**src/rtl/cube_pkg.sv**
```systemverilog
// Shared cube geometry, cell addressing and the display driver's state encoding.
package cube_pkg;
  localparam int WIDTH      = 8;
  localparam int HEIGHT     = 8;
  localparam int DEPTH      = 8;
  localparam int NUM_CELLS  = WIDTH * HEIGHT * DEPTH;
  localparam int LAYER_BITS = WIDTH * DEPTH;

  typedef enum logic [2:0] {
    ST_IDLE,
    ST_LOAD,
    ST_SHIFT,
    ST_BLANK,
    ST_LATCH,
    ST_DISPLAY
  } cube_state_e;

  function automatic logic [8:0] cell_index(input logic [2:0] x, input logic [2:0] y,
                                            input logic [2:0] z);
    return 9'(x) + (9'(y) << 3) + (9'(z) << 6);
  endfunction
endpackage

```
**src/rtl/cube_driver_if.sv**
```systemverilog
// Bus between the cube simulator output and the LED board pins.
interface cube_driver_if;
  import cube_pkg::*;

  // No valid/ready here: Cells and Enable are levels sampled on every Clk edge;
  // ser_latch and frame_done are single-cycle pulses; ser_data/ser_clk are levels.
  logic [NUM_CELLS-1:0] Cells;
  logic                 Enable;
  logic                 ser_data;
  logic                 ser_clk;
  logic                 ser_latch;
  logic [HEIGHT-1:0]    layer_en;
  logic                 frame_done;

  modport master (
    input  Cells, Enable,
    output ser_data, ser_clk, ser_latch, layer_en, frame_done
  );

  modport slave (
    output Cells, Enable,
    input  ser_data, ser_clk, ser_latch, layer_en, frame_done
  );
endinterface

```
**src/rtl/cube_shift_out.sv**
```systemverilog
// Serializes one 64-bit layer word MSB first; each bit is CLK_DIV cycles low then CLK_DIV high.
module cube_shift_out #(
  parameter int CLK_DIV = 4
) (
  input  logic        Clk,
  input  logic        Reset,
  input  logic        clear,
  input  logic        start,
  input  logic [63:0] word,
  output logic        ser_data,
  output logic        ser_clk,
  output logic        done
);
  localparam int DIV_W = (CLK_DIV > 1) ? $clog2(CLK_DIV) : 1;
  localparam logic [DIV_W-1:0] DIV_LAST = DIV_W'(CLK_DIV - 1);

  logic [62:0]      word_q;
  logic [5:0]       bit_cnt;
  logic [DIV_W-1:0] div_cnt;
  logic             busy;
  logic             phase_end;

  assign phase_end = busy && (div_cnt == DIV_LAST);
  // Combinational so the parent leaves SHIFT on the same edge that ends bit 0's high phase.
  assign done      = phase_end && ser_clk && (bit_cnt == 6'd0);

  always_ff @(posedge Clk or posedge Reset) begin
    if (Reset) begin
      word_q   <= '0;
      bit_cnt  <= '0;
      div_cnt  <= '0;
      busy     <= 1'b0;
      ser_clk  <= 1'b0;
      ser_data <= 1'b0;
    end else if (clear) begin
      div_cnt  <= '0;
      busy     <= 1'b0;
      ser_clk  <= 1'b0;
      ser_data <= 1'b0;
    end else if (start) begin
      word_q   <= word[62:0];
      bit_cnt  <= 6'd63;
      div_cnt  <= '0;
      busy     <= 1'b1;
      ser_clk  <= 1'b0;
      ser_data <= word[63];
    end else if (phase_end) begin
      div_cnt <= '0;
      if (!ser_clk) begin
        ser_clk <= 1'b1;
      end else if (bit_cnt == 6'd0) begin
        busy     <= 1'b0;
        ser_clk  <= 1'b0;
        ser_data <= 1'b0;
      end else begin
        bit_cnt  <= bit_cnt - 6'd1;
        ser_clk  <= 1'b0;
        ser_data <= word_q[62];
        word_q   <= {word_q[61:0], 1'b0};
      end
    end else if (busy) begin
      div_cnt <= div_cnt + DIV_W'(1);
    end
  end
endmodule

```
**src/rtl/cube_driver.sv**
```systemverilog
// Snapshots Cells once per frame and scans the 8x8x8 cube one y-layer at a time via a 74HC595 chain.
module cube_driver
  import cube_pkg::*;
#(
  parameter int CLK_DIV    = 4,
  parameter int LAYER_HOLD = 2048
) (
  input  logic          Clk,
  input  logic          Reset,
  cube_driver_if.master bus,
  output cube_state_e   dbg_state
);
  localparam int HOLD_W = (LAYER_HOLD > 1) ? $clog2(LAYER_HOLD) : 1;
  localparam logic [HOLD_W-1:0] HOLD_LAST  = HOLD_W'(LAYER_HOLD - 1);
  localparam logic [2:0]        LAST_LAYER = 3'(HEIGHT - 1);

  cube_state_e           state;
  logic [NUM_CELLS-1:0]  frame_buf;
  logic [2:0]            layer;
  logic [HOLD_W-1:0]     hold_cnt;
  logic [HEIGHT-1:0]     layer_en;
  logic                  ser_latch;
  logic                  frame_done;
  logic                  hold_last;
  logic                  shift_start;
  logic                  shift_done;
  logic [2:0]            next_layer;
  logic [NUM_CELLS-1:0]  word_src;
  logic [LAYER_BITS-1:0] shift_word;

  assign hold_last   = (hold_cnt == HOLD_LAST);
  assign shift_start = bus.Enable &&
                       ((state == ST_LOAD) ||
                        (state == ST_DISPLAY && hold_last && layer != LAST_LAYER));

  // The serializer captures its word on the edge entering SHIFT, so the word is built for
  // the layer about to be shifted: straight from Cells during LOAD, else from the buffer.
  always_comb begin
    word_src   = (state == ST_LOAD) ? bus.Cells : frame_buf;
    next_layer = (state == ST_LOAD) ? 3'd0 : layer + 3'd1;
    shift_word = '0;
    for (int z = 0; z < DEPTH; z++) begin
      for (int x = 0; x < WIDTH; x++) begin
        shift_word[x + WIDTH * z] = word_src[cell_index(3'(x), next_layer, 3'(z))];
      end
    end
  end

  cube_shift_out #(.CLK_DIV(CLK_DIV)) u_shift (
    .Clk      (Clk),
    .Reset    (Reset),
    .clear    (!bus.Enable),
    .start    (shift_start),
    .word     (shift_word),
    .ser_data (bus.ser_data),
    .ser_clk  (bus.ser_clk),
    .done     (shift_done)
  );

  always_ff @(posedge Clk) begin
    if (state == ST_LOAD && bus.Enable) frame_buf <= bus.Cells;
  end

  // layer_en keeps the previous layer lit through LOAD/SHIFT: the storage registers still hold it.
  always_ff @(posedge Clk or posedge Reset) begin
    if (Reset) begin
      state      <= ST_IDLE;
      layer      <= '0;
      hold_cnt   <= '0;
      layer_en   <= '0;
      ser_latch  <= 1'b0;
      frame_done <= 1'b0;
    end else begin
      ser_latch  <= 1'b0;
      frame_done <= 1'b0;
      if (!bus.Enable) begin
        state    <= ST_IDLE;
        layer_en <= '0;
      end else begin
        case (state)
          ST_IDLE: state <= ST_LOAD;
          ST_LOAD: begin
            layer <= '0;
            state <= ST_SHIFT;
          end
          ST_SHIFT: begin
            if (shift_done) begin
              layer_en <= '0;
              state    <= ST_BLANK;
            end
          end
          ST_BLANK: begin
            ser_latch <= 1'b1;
            state     <= ST_LATCH;
          end
          ST_LATCH: begin
            layer_en <= HEIGHT'(1) << layer;
            hold_cnt <= '0;
            state    <= ST_DISPLAY;
          end
          ST_DISPLAY: begin
            if (hold_last) begin
              if (layer == LAST_LAYER) begin
                frame_done <= 1'b1;
                state      <= ST_LOAD;
              end else begin
                layer <= layer + 3'd1;
                state <= ST_SHIFT;
              end
            end else begin
              hold_cnt <= hold_cnt + HOLD_W'(1);
            end
          end
          default: state <= ST_IDLE;
        endcase
      end
    end
  end

  assign bus.layer_en   = layer_en;
  assign bus.ser_latch  = ser_latch;
  assign bus.frame_done = frame_done;
  assign dbg_state      = state;
endmodule

```
**src/flat_wrapper.sv**
```systemverilog
// flat-port wrapper written by rule: the top's interface ports become plain ports
module cube_driver_flat import cube_pkg::*;
#(
  parameter int CLK_DIV    = 4,
  parameter int LAYER_HOLD = 2048
)
  (Clk, Reset, dbg_state, bus_Cells, bus_Enable, bus_ser_data, bus_ser_clk, bus_ser_latch, bus_layer_en, bus_frame_done);
  cube_driver_if bus_i ();
  input  logic Clk;
  input  logic Reset;
  output cube_state_e dbg_state;
  input wire logic [$bits(bus_i.Cells)-1:0] bus_Cells;
  input wire logic [$bits(bus_i.Enable)-1:0] bus_Enable;
  output wire logic [$bits(bus_i.ser_data)-1:0] bus_ser_data;
  output wire logic [$bits(bus_i.ser_clk)-1:0] bus_ser_clk;
  output wire logic [$bits(bus_i.ser_latch)-1:0] bus_ser_latch;
  output wire logic [$bits(bus_i.layer_en)-1:0] bus_layer_en;
  output wire logic [$bits(bus_i.frame_done)-1:0] bus_frame_done;
  assign bus_i.Cells = bus_Cells;
  assign bus_i.Enable = bus_Enable;
  assign bus_ser_data = bus_i.ser_data;
  assign bus_ser_clk = bus_i.ser_clk;
  assign bus_ser_latch = bus_i.ser_latch;
  assign bus_layer_en = bus_i.layer_en;
  assign bus_frame_done = bus_i.frame_done;
  cube_driver #(.CLK_DIV(CLK_DIV), .LAYER_HOLD(LAYER_HOLD)) u_core (.Clk(Clk), .Reset(Reset), .bus(bus_i), .dbg_state(dbg_state));
endmodule
```
**config.mk**
```make
export PLATFORM = asap7
export DESIGN_NAME = cube_driver_flat
export DESIGN_NICKNAME = d
export VERILOG_FILES = /design/src/rtl/cube_pkg.sv /design/src/rtl/cube_driver_if.sv /design/src/rtl/cube_shift_out.sv /design/src/rtl/cube_driver.sv /design/src/flat_wrapper.sv
export SDC_FILE = /design/constraint.sdc
export NUM_CORES = 1
export LEC_CHECK = 0
export BUFFER_PORTS_ARGS = -buffer_cell BUFx2_ASAP7_75t_R
export CAP_MARGIN = 0
export CORE_UTILIZATION = 45
export CORNER = BC
export DETAILED_ROUTE_END_ITERATION = 10
export PLACE_DENSITY = 0.67
export SLEW_MARGIN = 15
export SYNTH_ARGS = -nofsm -noshare
export SYNTH_HDL_FRONTEND = slang
export SYNTH_SLANG_ARGS = --single-unit
```
**constraint.sdc**
```tcl
# times in ps, capacitances in fF
create_clock -name Clk -period 690 [get_ports Clk]
set_input_delay 138 -clock Clk [delete_from_list [all_inputs] [get_ports Clk]]
set_output_delay 138 -clock Clk [all_outputs]
set_load 2 [all_outputs]
```
**Word-level counts from Yosys, hierarchy flattened**

Index checks and enable logic that the tools add are counted.

- Output and inout port bits: 15
- Logic and storage cells: 361
- Input bits: 515
- Bits in registers: 613

- Shifts and indexed selects: 1
- Equality and inequality tests: 20
- Magnitude comparators: 64
- Reductions and logical operators: 21
- Add/sub/neg operators: 67
- Muxes and demuxes: 175

Operator list:

| operator | count |
|---|---|
| less-than comparator 9 x 10 -> 1 bit (second input constant) | 63 |
| binary-select mux 1 bit (select 9 bit) | 63 |
| 2-to-1 mux 512 bit | 1 |
| adder 9 bit (second input constant) | 28 |
| 2-to-1 mux 63 bit | 4 |
| adder 9 x 8 -> 9 bit (second input constant) | 14 |
| 2-to-1 mux 1 bit | 84 |
| adder 9 x 7 -> 9 bit (second input constant) | 7 |
| adder 3 x 6 -> 7 bit (first input constant) | 4 |
| 2-to-1 mux 6 bit | 4 |
| one-hot mux 11 bit (2 select lines) | 1 |
| adder 6 x 8 -> 9 bit (second input constant) | 2 |
| adder 6 x 9 -> 9 bit (second input constant) | 2 |
| 2-to-1 mux 3 bit | 6 |
| one-hot mux 3 bit (6 select lines) | 1 |
| 2-to-1 mux 8 bit | 2 |
| one-hot mux 8 bit (2 select lines) | 1 |
| adder 2 x 6 -> 7 bit (first input constant) | 2 |
| inequality test 3 x 1 -> 1 bit (second input constant) | 4 |
| adder 11 x 1 -> 11 bit (second input constant) | 1 |
| equality test 11 bit (second input constant) | 1 |
| 2-to-1 mux 11 bit | 1 |
| less-than comparator 6 x 10 -> 1 bit (second input constant) | 1 |
| 2-to-1 mux 2 bit | 5 |
| other kinds (27) | 46 |

**Longest topological paths before layout**

Gate-level depths: netlist of the first run.

- Depth in word-level cells: 8
- Gate-level depth with buffers: 10
- Mapped depth without buffers: 6

**Cells and area by module**

From an unflattened synthesis of the first run, not the netlist that was laid out.

- Cell total of the unflattened synthesis: 3270
- Area, all modules: 427.908 um^2

By module, submodules not included:

| module | area each (um^2) | instances | sequential area each (um^2) | cells each |
|---|---|---|---|---|
| cube_driver | 367.533 | 1 | 159.534 | 2851 |
| cube_shift_out | 60.376 | 1 | 28.052 | 419 |

**Worst setup path after synthesis of the first run**

Ideal clock, no wire load.

- Kind: input-to-reg
- Start point: in bus_Enable
- End point: reg u_core.hold_cnt[5]
- Cell stages on the path: 7
- Arrival: 279.2 ps
- Required time: 675.3 ps
- Library setup time: 14.7 ps
- Path slack: 396.2 ps
- Path buffers: 1
- Cells stage by stage: BUFx2 -> AND2x2 -> AO31x2 -> OAI21x1 -> OR3x1 -> XOR2x2 -> AND2x2

- Cells in the longest elaborated chain, start to end: 1

Ends and longest elaborated chain:

| what | line | text |
|---|---|---|
| start, declared | flat_wrapper.sv:13 | `input wire logic [$bits(bus_i.Enable)-1:0] bus_Enable;` |
| AND reduction 3 bit (no source line) | -- |  |
| end signal, assigned | cube_driver.sv:111 | `hold_cnt <= hold_cnt + HOLD_W'(1);` |
| end, declared | cube_driver.sv:20 | `logic [HOLD_W-1:0] hold_cnt;` |

No other way between the ends.
A chain may end at the register's enable or synchronous reset.

**Worst setup path after layout of the first run**

- Start point: reg u_core.state[1] (netlist: u_core.dbg_state[1])
- End point: reg u_core.u_shift.word_q[2]

- Cells in the longest elaborated chain, start to end: 7
- Elaborated cells on any way between the ends: 16
- Those cells by class: add/sub (1); eq/ne (3); mux (5); reduce/logical (7)

Ends and longest elaborated chain:

| what | line | text |
|---|---|---|
| start, declared | cube_driver.sv:17 | `cube_state_e state;` |
| start signal, assigned | cube_driver.sv:67 | `state <= ST_IDLE;` |
| start signal, assigned | cube_driver.sv:77 | `state <= ST_IDLE;` |
| start signal, assigned | cube_driver.sv:81 | `ST_IDLE: state <= ST_LOAD;` |
| parallel branches: the longest is 7 deep, another holds adder 2 x 6 -> 7 bit | -- |  |
| end signal, assigned | cube_shift_out.sv:41 | `word_q <= word[62:0];` |
| end signal, assigned | cube_shift_out.sv:59 | `word_q <= {word_q[61:0], 1'b0};` |
| end, declared | cube_shift_out.sv:17 | `logic [62:0] word_q;` |

Parallel ways; which one is timed is not known. The select of a mux whose other input is x is not followed.

==> impl_metrics.yaml, run 1 <==
setup_path:
  cp.depth: 6
  critPathLaunchType: "register"
  slowest_stage: "NAND2x2"
  crit_family: "simple AND/OR/NAND/NOR gates"
  r2r-start: "u_core.dbg_state[1]"
  max_stage_delay_ps: 113
  required_ps: 746
  critPathMaxFanout: 69
  cp_data_arrival_time_ps: 553
  r2r_slack_ps: 193
  path_cells: "INVx4, OR3x4, NAND2x2, AND4x1, OA211x2, AOI221x1"
  cp-end-kind: "register"
  critPathCapture: "u_core.u_shift.word_q[2]"
  path_buf_inv: 1
  setup.worst_path.start: "u_core.dbg_state[1]"
  r2r-end: "u_core.u_shift.word_q[2]"
  ff2ff_path_depth: 6
  worstSetupPathType: "reg2reg"
cts:
  clock-sinks: 613
  cts_made_buffers: 34
  root_buffer: "BUFx8"
  cts_tree: "built"
  cts_resized: 0
  insertion_delay_ps: 72
  post-cts-setup-buffers: 0
  cts_hold_buf: 0
  cts_max_path_buffers: 3
  htree_levels: 2
  clkTransAtPathRegs_ps: 18
sta:
  fin_skew_ps: 7.68
  min_period_over_period: 0.720
  tightest_slew_ps: 263
  rsz0062_at_grt: "no"
  final-setup-viol-count: 0
  hold_viol: 0
  setup_tns_ps: 0
  holdWs_ps: 38.3
  slew_headroom: 0.179
  period_minus_slack_ps: 497
  max_freq_ghz: 2.01
  report.final.slew_viol_count: 0
power:
  switching_share: 0.309
  power.switching_mw: 1.93
  p_clk_frac: 0.169
  p_total_mw: 6.26
  vdd_drop_max_mv: 4.10
  power.density_mw_per_mm2: 13400
  p_leak_nw: 270
  seq_power_share: 0.481
  intPower_mw: 4.33
  power_frac_comb: 0.350
global_route:
  use_m2: 0.312
  grt_pass1_wl_um: 16500
  track_usage: 0.128
  use_m4: 0.0407
  grt_overflow_total: 0
  busiest_layer: "M2"
  grt_use_m3: 0.237
  first_global_vias: 26700
  grt_max_degree: 113
status:
  status: "complete, no violations"
final_layout:
  layout_commonest_cell: "AO21x1"
  n_antenna_cell: 0
  multi_input_area_um2: 203
  n_fill_cell: 4829
  design_area_um2: 467
  nNetsFinal: 3986
  mostFrequentLayoutCells: "683 x AO21x1, 530 x BUFx2, 512 x DFFHQNx1"
  drive_above_1_share: 0.284
  seq_area_um2: 188
  area_delta_synth_final_pct: 12.1
floorplanning:
  coreArea_um2: 918
  die_w_um: 32.4
  start_util: 0.454
  fp-row-count: 112
  die_area_mm2: 0.00105
  die_h_um: 32.4
  io_pins: 530
drt:
  routed_wl_um: 11600
  wire_per_inst_um: 3.08
  ant_nets: 0
  avgViaCountPerCell: 8.04
  vias: 30400
  drc: 0
  drt-initial-drc-count: 876
  first_pass_iters: 4
synth:
  syn_area_per_cell_um2: 0.137
  ys_top_cells_by_area: "DFFHQNx1 36%, AO21x1 14%, NOR2x1 9.4%"
  ys_seq_elements: 613
  yosysWarnings: 1
  synthesis.area_um2: 416
  yosysSeqAreaShare: 0.450
  syn_inst: 3047
  synth.top_cell.area_share: 0.359
  yosysTopAreaCell: "DFFHQNx1"
  synth.distinct_cells: 41
place:
  dp_hpwl_um: 7870
  placed_area_um2: 450
  place_congestion: 0.574
  portBuffers: 529
worst_hold_path:
  hp-class: "reg2reg"
job:
  maxCapViolCount: 0
-- synth_stat cells --
master       instances
AO22x1              29
OAI21x1             10
TIEHIx1              1
OR3x2                1
OA21x2              98
NOR2x1             449
XOR2x2               5
OR3x1               39
AOI21x1             60
BUFx3               21
AND2x4               1
DFFHQNx1           512
AND2x2             107
BUFx2              246
BUFx6f              13
AO21x1             683
OR4x1                7
AOI221x1            47
AO32x1              16
AOI22x1              5
OA33x2               2
OAI22x1              7
OA22x2              52
AND4x1              59
OA31x2               2
AOI211x1             1
XNOR2x1              1
OR2x2                6
DFFASRHQNx1        101
OA211x2             71
XNOR2x2              3
BUFx4f               2
OR5x1                1
NOR3x1               1
INVx2                3
AO221x1             61
AND3x1             134
AO31x2               4
INVx4                1
INVx1               94
NAND2x1             91
-- cell families after synthesis --
group	count (synthesis)	share of synthesized area
buffers and inverters	380	0.0631
AOI/OAI and AO/OA	1148	0.292
other	1	0.000105
DFF	613	0.450
xor gates and xnor gates	9	0.00350
and+or+nand+nor	896	0.191
-- power groups by stage --
stage | Sequential (mW) | Combinational [mW] | Clock, mW
2_1_floorplan | 2.98 | 1.96 | 0
3_3_place_gp | 3.05 | 2.15 | 0
3_5_place_dp | 3.05 | 2.16 | 0
4_1_cts | 3.01 | 2.17 | 1.06
5_1_grt | 3.04 | 2.28 | 1.10
6_report | 3.01 | 2.19 | 1.06
-- worst reg2reg max path: stages (launching register included) --
cell and delay [ps]:
DFFASRHQNx1 113, INVx4 20, OR3x4 76, NAND2x2 142
AND4x1 100, OA211x2 21, AOI221x1 10
-- layer usage --
layer,wire [um],up-vias,share of wire
M1,-,11400,-
M2,4520,16300,0.39
M3,5120,2177,0.44
M4,1340,451,0.12
M5,650,0,0.056
M6,0,0,0
M7,0,-,0
-- flip-flops by register name, indices dropped and copies added, names as in the netlist --
signal / cells
u_core.u_shift.bit_cnt: 6
u_core.u_shift.word_q: 63
u_core.frame_buf: 512
u_core.dbg_state: 3
u_core.u_shift.ser_data: 1
u_core.u_shift.ser_clk: 1
u_core.u_shift.busy: 1
u_core.layer: 3
u_core.u_shift.div_cnt: 2
u_core.hold_cnt: 11
u_core.bus.frame_done: 1
u_core.bus.layer_en: 8
u_core.bus.ser_latch: 1
-- how the worst min path moves through the flow --
stage | from | to | slack [ps] | depth (start not counted)
after detailed placement | u_core.u_shift.bit_cnt[5] | u_core.u_shift.bit_cnt[5] | 38 | 1
after CTS | u_core.u_shift.bit_cnt[5] | u_core.u_shift.bit_cnt[5] | 38 | 1
after floorplan | u_core.u_shift.bit_cnt[5] | u_core.u_shift.bit_cnt[5] | 37 | 1
final | u_core.u_shift.word_q[52] | u_core.u_shift.word_q[53] | 38 | 1
after global placement | u_core.u_shift.bit_cnt[5] | u_core.u_shift.bit_cnt[5] | 38 | 1
after global routing | u_core.u_shift.word_q[34] | u_core.u_shift.word_q[35] | 40 | 1
-- metrics by stage --
step	setup slack, ps	instances	utilization
global placement	240	3709	0.490
finish	193	3778	0.508
CTS	223	3771	0.506
detailed placement	231	3709	0.490
global route	187	3778	0.508
floorplan	366	3147	-
-- final cells by class --
type	count	share of cell area
clock inverters	12	0.00294
flip-flops and latches	613	0.402
tie cells	101	0.00947
clock buffers	50	0.0288
multi-input cells	2053	0.435
well taps	281	0.0176
inverters	98	0.00944
repair buffers	570	0.0950
(Power assumes the default switching activity.)
==> run 2: changes to the inputs <==
--- a/config.mk
+++ b/config.mk
@@ -10,7 +10,7 @@
 export CORE_UTILIZATION = 45
 export CORNER = BC
 export DETAILED_ROUTE_END_ITERATION = 10
-export PLACE_DENSITY = 0.67
+export PLACE_DENSITY = 0.7
 export SLEW_MARGIN = 15
 export SYNTH_ARGS = -nofsm -noshare
 export SYNTH_HDL_FRONTEND = slang
==> constraint.sdc (replaced) <==
# times in ps, capacitances in fF
create_clock -name Clk -period 420 [get_ports Clk]
set_input_delay 84 -clock Clk [delete_from_list [all_inputs] [get_ports Clk]]
set_output_delay 84 -clock Clk [all_outputs]
set_load 2 [all_outputs]
==> run 2 against run 1 <==
Effect of this change: maximum frequency is 29% higher; clock skew is 1.3 ps higher; die area stayed put; global-route usage hardly changed; total power is 64% higher; critical path depth is 1 higher; worst hold slack worse by 18 ps; wire length is 0.68% lower; register-to-register slack worse by 160 ps; core utilization is 0.36 points higher; cell area is 0.70% higher; setup slack worse by 160 ps; largest cell class unchanged; largest power group unchanged.
==> impl_metrics.yaml, run 2 (synthesis gave the netlist of run 1 again) <==
status:
  status: "complete, no violations"
sta:
  min_period_over_period: 0.918
  slew_headroom: 0.299
  final-setup-viol-count: 0
  setup_tns_ps: 0
  holdWs_ps: 19.9
  hold_viol: 0
  rsz0062_at_grt: "no"
  report.final.slew_viol_count: 0
  tightest_slew_ps: 224
  max_freq_ghz: 2.59
  period_minus_slack_ps: 386
  fin_skew_ps: 8.95
  fin_ws_ps: 34.4
power:
  p_clk_frac: 0.167
  switching_share: 0.308
  power.switching_mw: 3.16
  power_frac_comb: 0.353
  intPower_mw: 7.11
  p_total_mw: 10.3
  vdd_drop_max_mv: 6.63
  seq_power_share: 0.479
  p_leak_nw: 273
  power.density_mw_per_mm2: 21900
final_layout:
  n_fill_cell: 4801
  top_register: "u_core.frame_buf"
  design_area_um2: 470
  utilization: 0.512
  mostFrequentLayoutCells: "683 x AO21x1, 534 x BUFx2, 512 x DFFHQNx1"
  final_cells: 3812
  n_antenna_cell: 0
  area_delta_synth_final_pct: 12.8
  layout_commonest_cell: "AO21x1"
  nNetsFinal: 4021
  largest_register_ff_count: 512
  drive_above_1_share: 0.291
  reg.largest.list: "u_core.frame_buf: 512 flops, u_core.u_shift.word_q: 63 flops, u_core.hold_cnt: 11 flops"
cts:
  root_buffer: "BUFx8"
  clock-sinks: 613
  clkTransAtPathRegs_ps: 21
  cts_resized: 0
  cts_made_buffers: 34
  cts_tree: "built"
  cts_hold_buf: 0
  insertion_delay_ps: 74
  post-cts-setup-buffers: 0
  htree_levels: 2
  cts_max_path_buffers: 3
drt:
  m4_wirelength_um: 1440
  routed_wl_um: 11600
  wl_m2_um: 4490
  m3_length_um: 5040
  drt-initial-drc-count: 942
  first_pass_iters: 4
  wire_per_inst_um: 3.03
  ant_nets: 0
  vias: 30900
  drc: 0
  avgViaCountPerCell: 8.11
global_route:
  grt_pass1_wl_um: 16500
  first_global_vias: 27200
  grt_overflow_total: 0
  track_usage: 0.128
  grt_max_degree: 114
place:
  portBuffers: 529
  pre_cts_ws_ps: 68.9
  dp_hpwl_um: 8170
  placed_area_um2: 455
  place_inst: 3750
  place_congestion: 0.575
floorplanning:
  die_area_mm2: 0.00105
  die_h_um: 32.4
  fp-row-count: 112
  io_pins: 530
  coreArea_um2: 918
  start_util: 0.454
  die_w_um: 32.4
setup_path:
  worstSetupPathType: "reg2reg"
  critPathMaxFanout: 54
  r2r_slack_ps: 34
  cp-end-kind: "register"
  required_ps: 483
  cp_data_arrival_time_ps: 448
  critPathLaunchType: "register"
job:
  maxCapViolCount: 0
worst_hold_path:
  hp-class: "in2reg"
run 2: changes by cell type in the layout (fill, tap and decap cells not counted), moves of 2 or more:
cell     change
BUFx10       -2
BUFx12       -2
BUFx16f      -6
BUFx2        +4
BUFx24       +4
BUFx3       +24
BUFx4f       -3
BUFx6f      +15
INVx3        +2
INVx5        -2
INVx6        -2
run 2: power groups by stage:
stage	clock network [mW]	registers [mW]	logic (mW)
final	1.72	4.92	3.63
after global placement	0	4.99	3.57
after detailed placement	0	4.99	3.60
after floorplan	0	4.89	3.22
after CTS	1.73	4.92	3.61
after global routing	1.79	4.98	3.79
run 2: layer usage:
metal,vias up,part of all wire,GRT usage
M5,0,0.051,0.0376
M7,-,0,0
M3,2225,0.44,0.236
M1,11500,-,-
M6,0,0,0
M2,16800,0.39,0.312
M4,405,0.12,0.0430
run 2: final timing paths:
kind                                                 from                        end  cells after the start
worst max-delay path                  u_core.dbg_state[2]  u_core.u_shift.word_q[56]                      7
worst min-delay path                       bus_Cells[488]      u_core.frame_buf[488]                      2
worst max register to register        u_core.dbg_state[2]  u_core.u_shift.word_q[56]                      7
worst min register to register  u_core.u_shift.word_q[14]  u_core.u_shift.word_q[15]                      1
max in group asynchronous                           Reset   u_core.u_shift.word_q[7]                      3
min in group asynchronous                           Reset  u_core.u_shift.word_q[28]                      2
run 2: worst max-delay path, cell delays in order, from the launching register on:
cell,delay [ps]
DFFASRHQNx1,69
INVx2,23
OR3x4,57
BUFx6f,37
OA211x2,68
AOI211x1,12
OA33x2,25
AOI21x1,7
run 2: layout make-up:
| cell class | count | area, um2 | area share |
|---|---|---|---|
| tie | 101 | 4.42 | 0.00940 |
| clock buffer | 51 | 13.4 | 0.0286 |
| inverter | 98 | 4.40 | 0.00937 |
| multi-input combinational | 2053 | 203 | 0.432 |
| timing repair buffer | 605 | 47.8 | 0.102 |
| tap | 281 | 8.19 | 0.0174 |
| sequential | 613 | 188 | 0.399 |
| clock inverter | 10 | 1.17 | 0.00248 |
==> run 3: changes to the inputs <==
--- a/config.mk
+++ b/config.mk
@@ -10,7 +10,7 @@
 export CORE_UTILIZATION = 45
 export CORNER = BC
 export DETAILED_ROUTE_END_ITERATION = 10
-export PLACE_DENSITY = 0.7
+export PLACE_DENSITY = 0.81
 export SLEW_MARGIN = 15
 export SYNTH_ARGS = -nofsm -noshare
 export SYNTH_HDL_FRONTEND = slang
==> run 3 against run 2 <==
Effect of this change: total power shrank 0.34%; cell area is 0.57% lower; first-iteration DRC count up 8.2%; combinational power is essentially flat; clock-buffer cell count is 5 lower; critical path depth decreased by 1; global-route usage is 0.12 points lower; largest cell class unchanged.
==> impl_metrics.yaml, run 3 (synthesis gave the netlist of run 1 again) <==
status:
  status: "complete, no violations"
sta:
  fin_ws_ps: 39.7
  max_freq_ghz: 2.63
  setup_tns_ps: 0
  report.final.slew_viol_count: 0
  period_minus_slack_ps: 380
  fin_skew_ps: 11.3
  hold_viol: 0
  rsz0062_at_grt: "no"
  tightest_slew_ps: 229
  min_period_over_period: 0.905
  final-setup-viol-count: 0
  slew_headroom: 0.283
global_route:
  track_usage: 0.126
  grt_max_degree: 119
  grt_overflow_total: 0
  grt_pass1_wl_um: 16500
  first_global_vias: 27700
place:
  placed_area_um2: 454
  dp_hpwl_um: 8170
  place_congestion: 0.593
  portBuffers: 529
  pre_cts_ws_ps: 87.4
cts:
  cts_tree: "built"
  clock-sinks: 613
  root_buffer: "BUFx8"
  cts_hold_buf: 0
  clkTransAtPathRegs_ps: 17
  cts_made_buffers: 31
  insertion_delay_ps: 83
  cts_resized: 0
  cts_max_path_buffers: 3
  htree_levels: 1
  post-cts-setup-buffers: 0
floorplanning:
  fp-row-count: 112
  die_w_um: 32.4
  coreArea_um2: 918
  die_h_um: 32.4
  start_util: 0.454
  io_pins: 530
  die_area_mm2: 0.00105
setup_path:
  r2r-start: "u_core.dbg_state[0]"
  required_ps: 479
  critPathMaxFanout: 41
  cp-end-kind: "register"
  worstSetupPathType: "reg2reg"
  critPathLaunchType: "register"
  cp_data_arrival_time_ps: 440
  ff2ff_path_depth: 6
  r2r-end: "u_core.u_shift.word_q[25]"
  r2r_slack_ps: 40
drt:
  first_pass_iters: 5
  routed_wl_um: 11500
  wire_per_inst_um: 3.02
  drt-initial-drc-count: 1019
  avgViaCountPerCell: 8.09
  ant_nets: 0
  vias: 30700
  drc: 0
final_layout:
  nNetsFinal: 4010
  mostFrequentLayoutCells: "683 x AO21x1, 531 x BUFx2, 512 x DFFHQNx1"
  top_register: "u_core.frame_buf"
  n_fill_cell: 4524
  reg.largest.list: "u_core.frame_buf: 512 flops, u_core.u_shift.word_q: 63 flops, u_core.hold_cnt: 11 flops"
  largest_register_ff_count: 512
  layout_commonest_cell: "AO21x1"
  utilization: 0.509
  n_antenna_cell: 0
  area_delta_synth_final_pct: 12.2
  design_area_um2: 467
  drive_above_1_share: 0.289
power:
  p_total_mw: 10.2
  vdd_drop_max_mv: 6.34
  p_leak_nw: 270
  power.density_mw_per_mm2: 21900
worst_hold_path:
  hold_depth: 2
  hold_start: "bus_Cells[363]"
  hp-class: "in2reg"
  hold-path-endpoint: "u_core.frame_buf[363]"
job:
  maxCapViolCount: 0
run 3: final cells by class:
class,instances,area (um2),area share
clock buffer,46,12.5,0.0268
clock inverter,11,1.05,0.00225
inverter,98,4.40,0.00942
multi-input combinational,2053,203,0.434
sequential,613,188,0.402
tap,281,8.19,0.0175
tie,101,4.42,0.00946
timing repair buffer,597,46.1,0.0988
run 3: metrics by stage:
step	hold WS, ps	cells
after CTS	4.62	3800
after floorplan	36.7	3147
after detailed placement	38.3	3743
after global routing	4.24	3800
after global placement	37.8	3743
final	10.3	3800
run 3: worst max-delay path, cell delays in order (launching register included):
cell and delay (ps):
DFFASRHQNx1 63, INVx2 36, OA211x2 47, OA211x2 51, BUFx6f 32, OA211x2 61, AOI221x1 11
run 3: how the worst max path moves through the flow:
stage                              from  slack [ps]                        end
floorplan                         Reset         150      u_core.bus.frame_done
global placement        u_core.layer[1]          90    u_core.u_shift.ser_data
detailed placement      u_core.layer[1]          87    u_core.u_shift.ser_data
CTS                     u_core.layer[1]          82    u_core.u_shift.ser_data
global route        u_core.dbg_state[0]          36  u_core.u_shift.word_q[25]
finish              u_core.dbg_state[0]          40  u_core.u_shift.word_q[25]
run 3: layer usage:
| metal | vias to the layer above | wire (um) | global-route usage |
|---|---|---|---|
| M4 | 420 | 1700 | 0.0428 |
| M1 | 11500 | - | - |
| M6 | 0 | 0 | 0 |
| M2 | 16300 | 4000 | 0.299 |
| M5 | 4 | 629 | 0.0395 |
| M7 | - | 0 | 0 |
| M3 | 2529 | 5140 | 0.241 |
run 3: power breakdown:
part / internal (mW) / total [mW] / switching, mW
Clock: 0.865 / 1.67 / 0.808
Sequential: 4.14 / 4.95 / 0.807
Combinational: 2.05 / 3.62 / 1.57
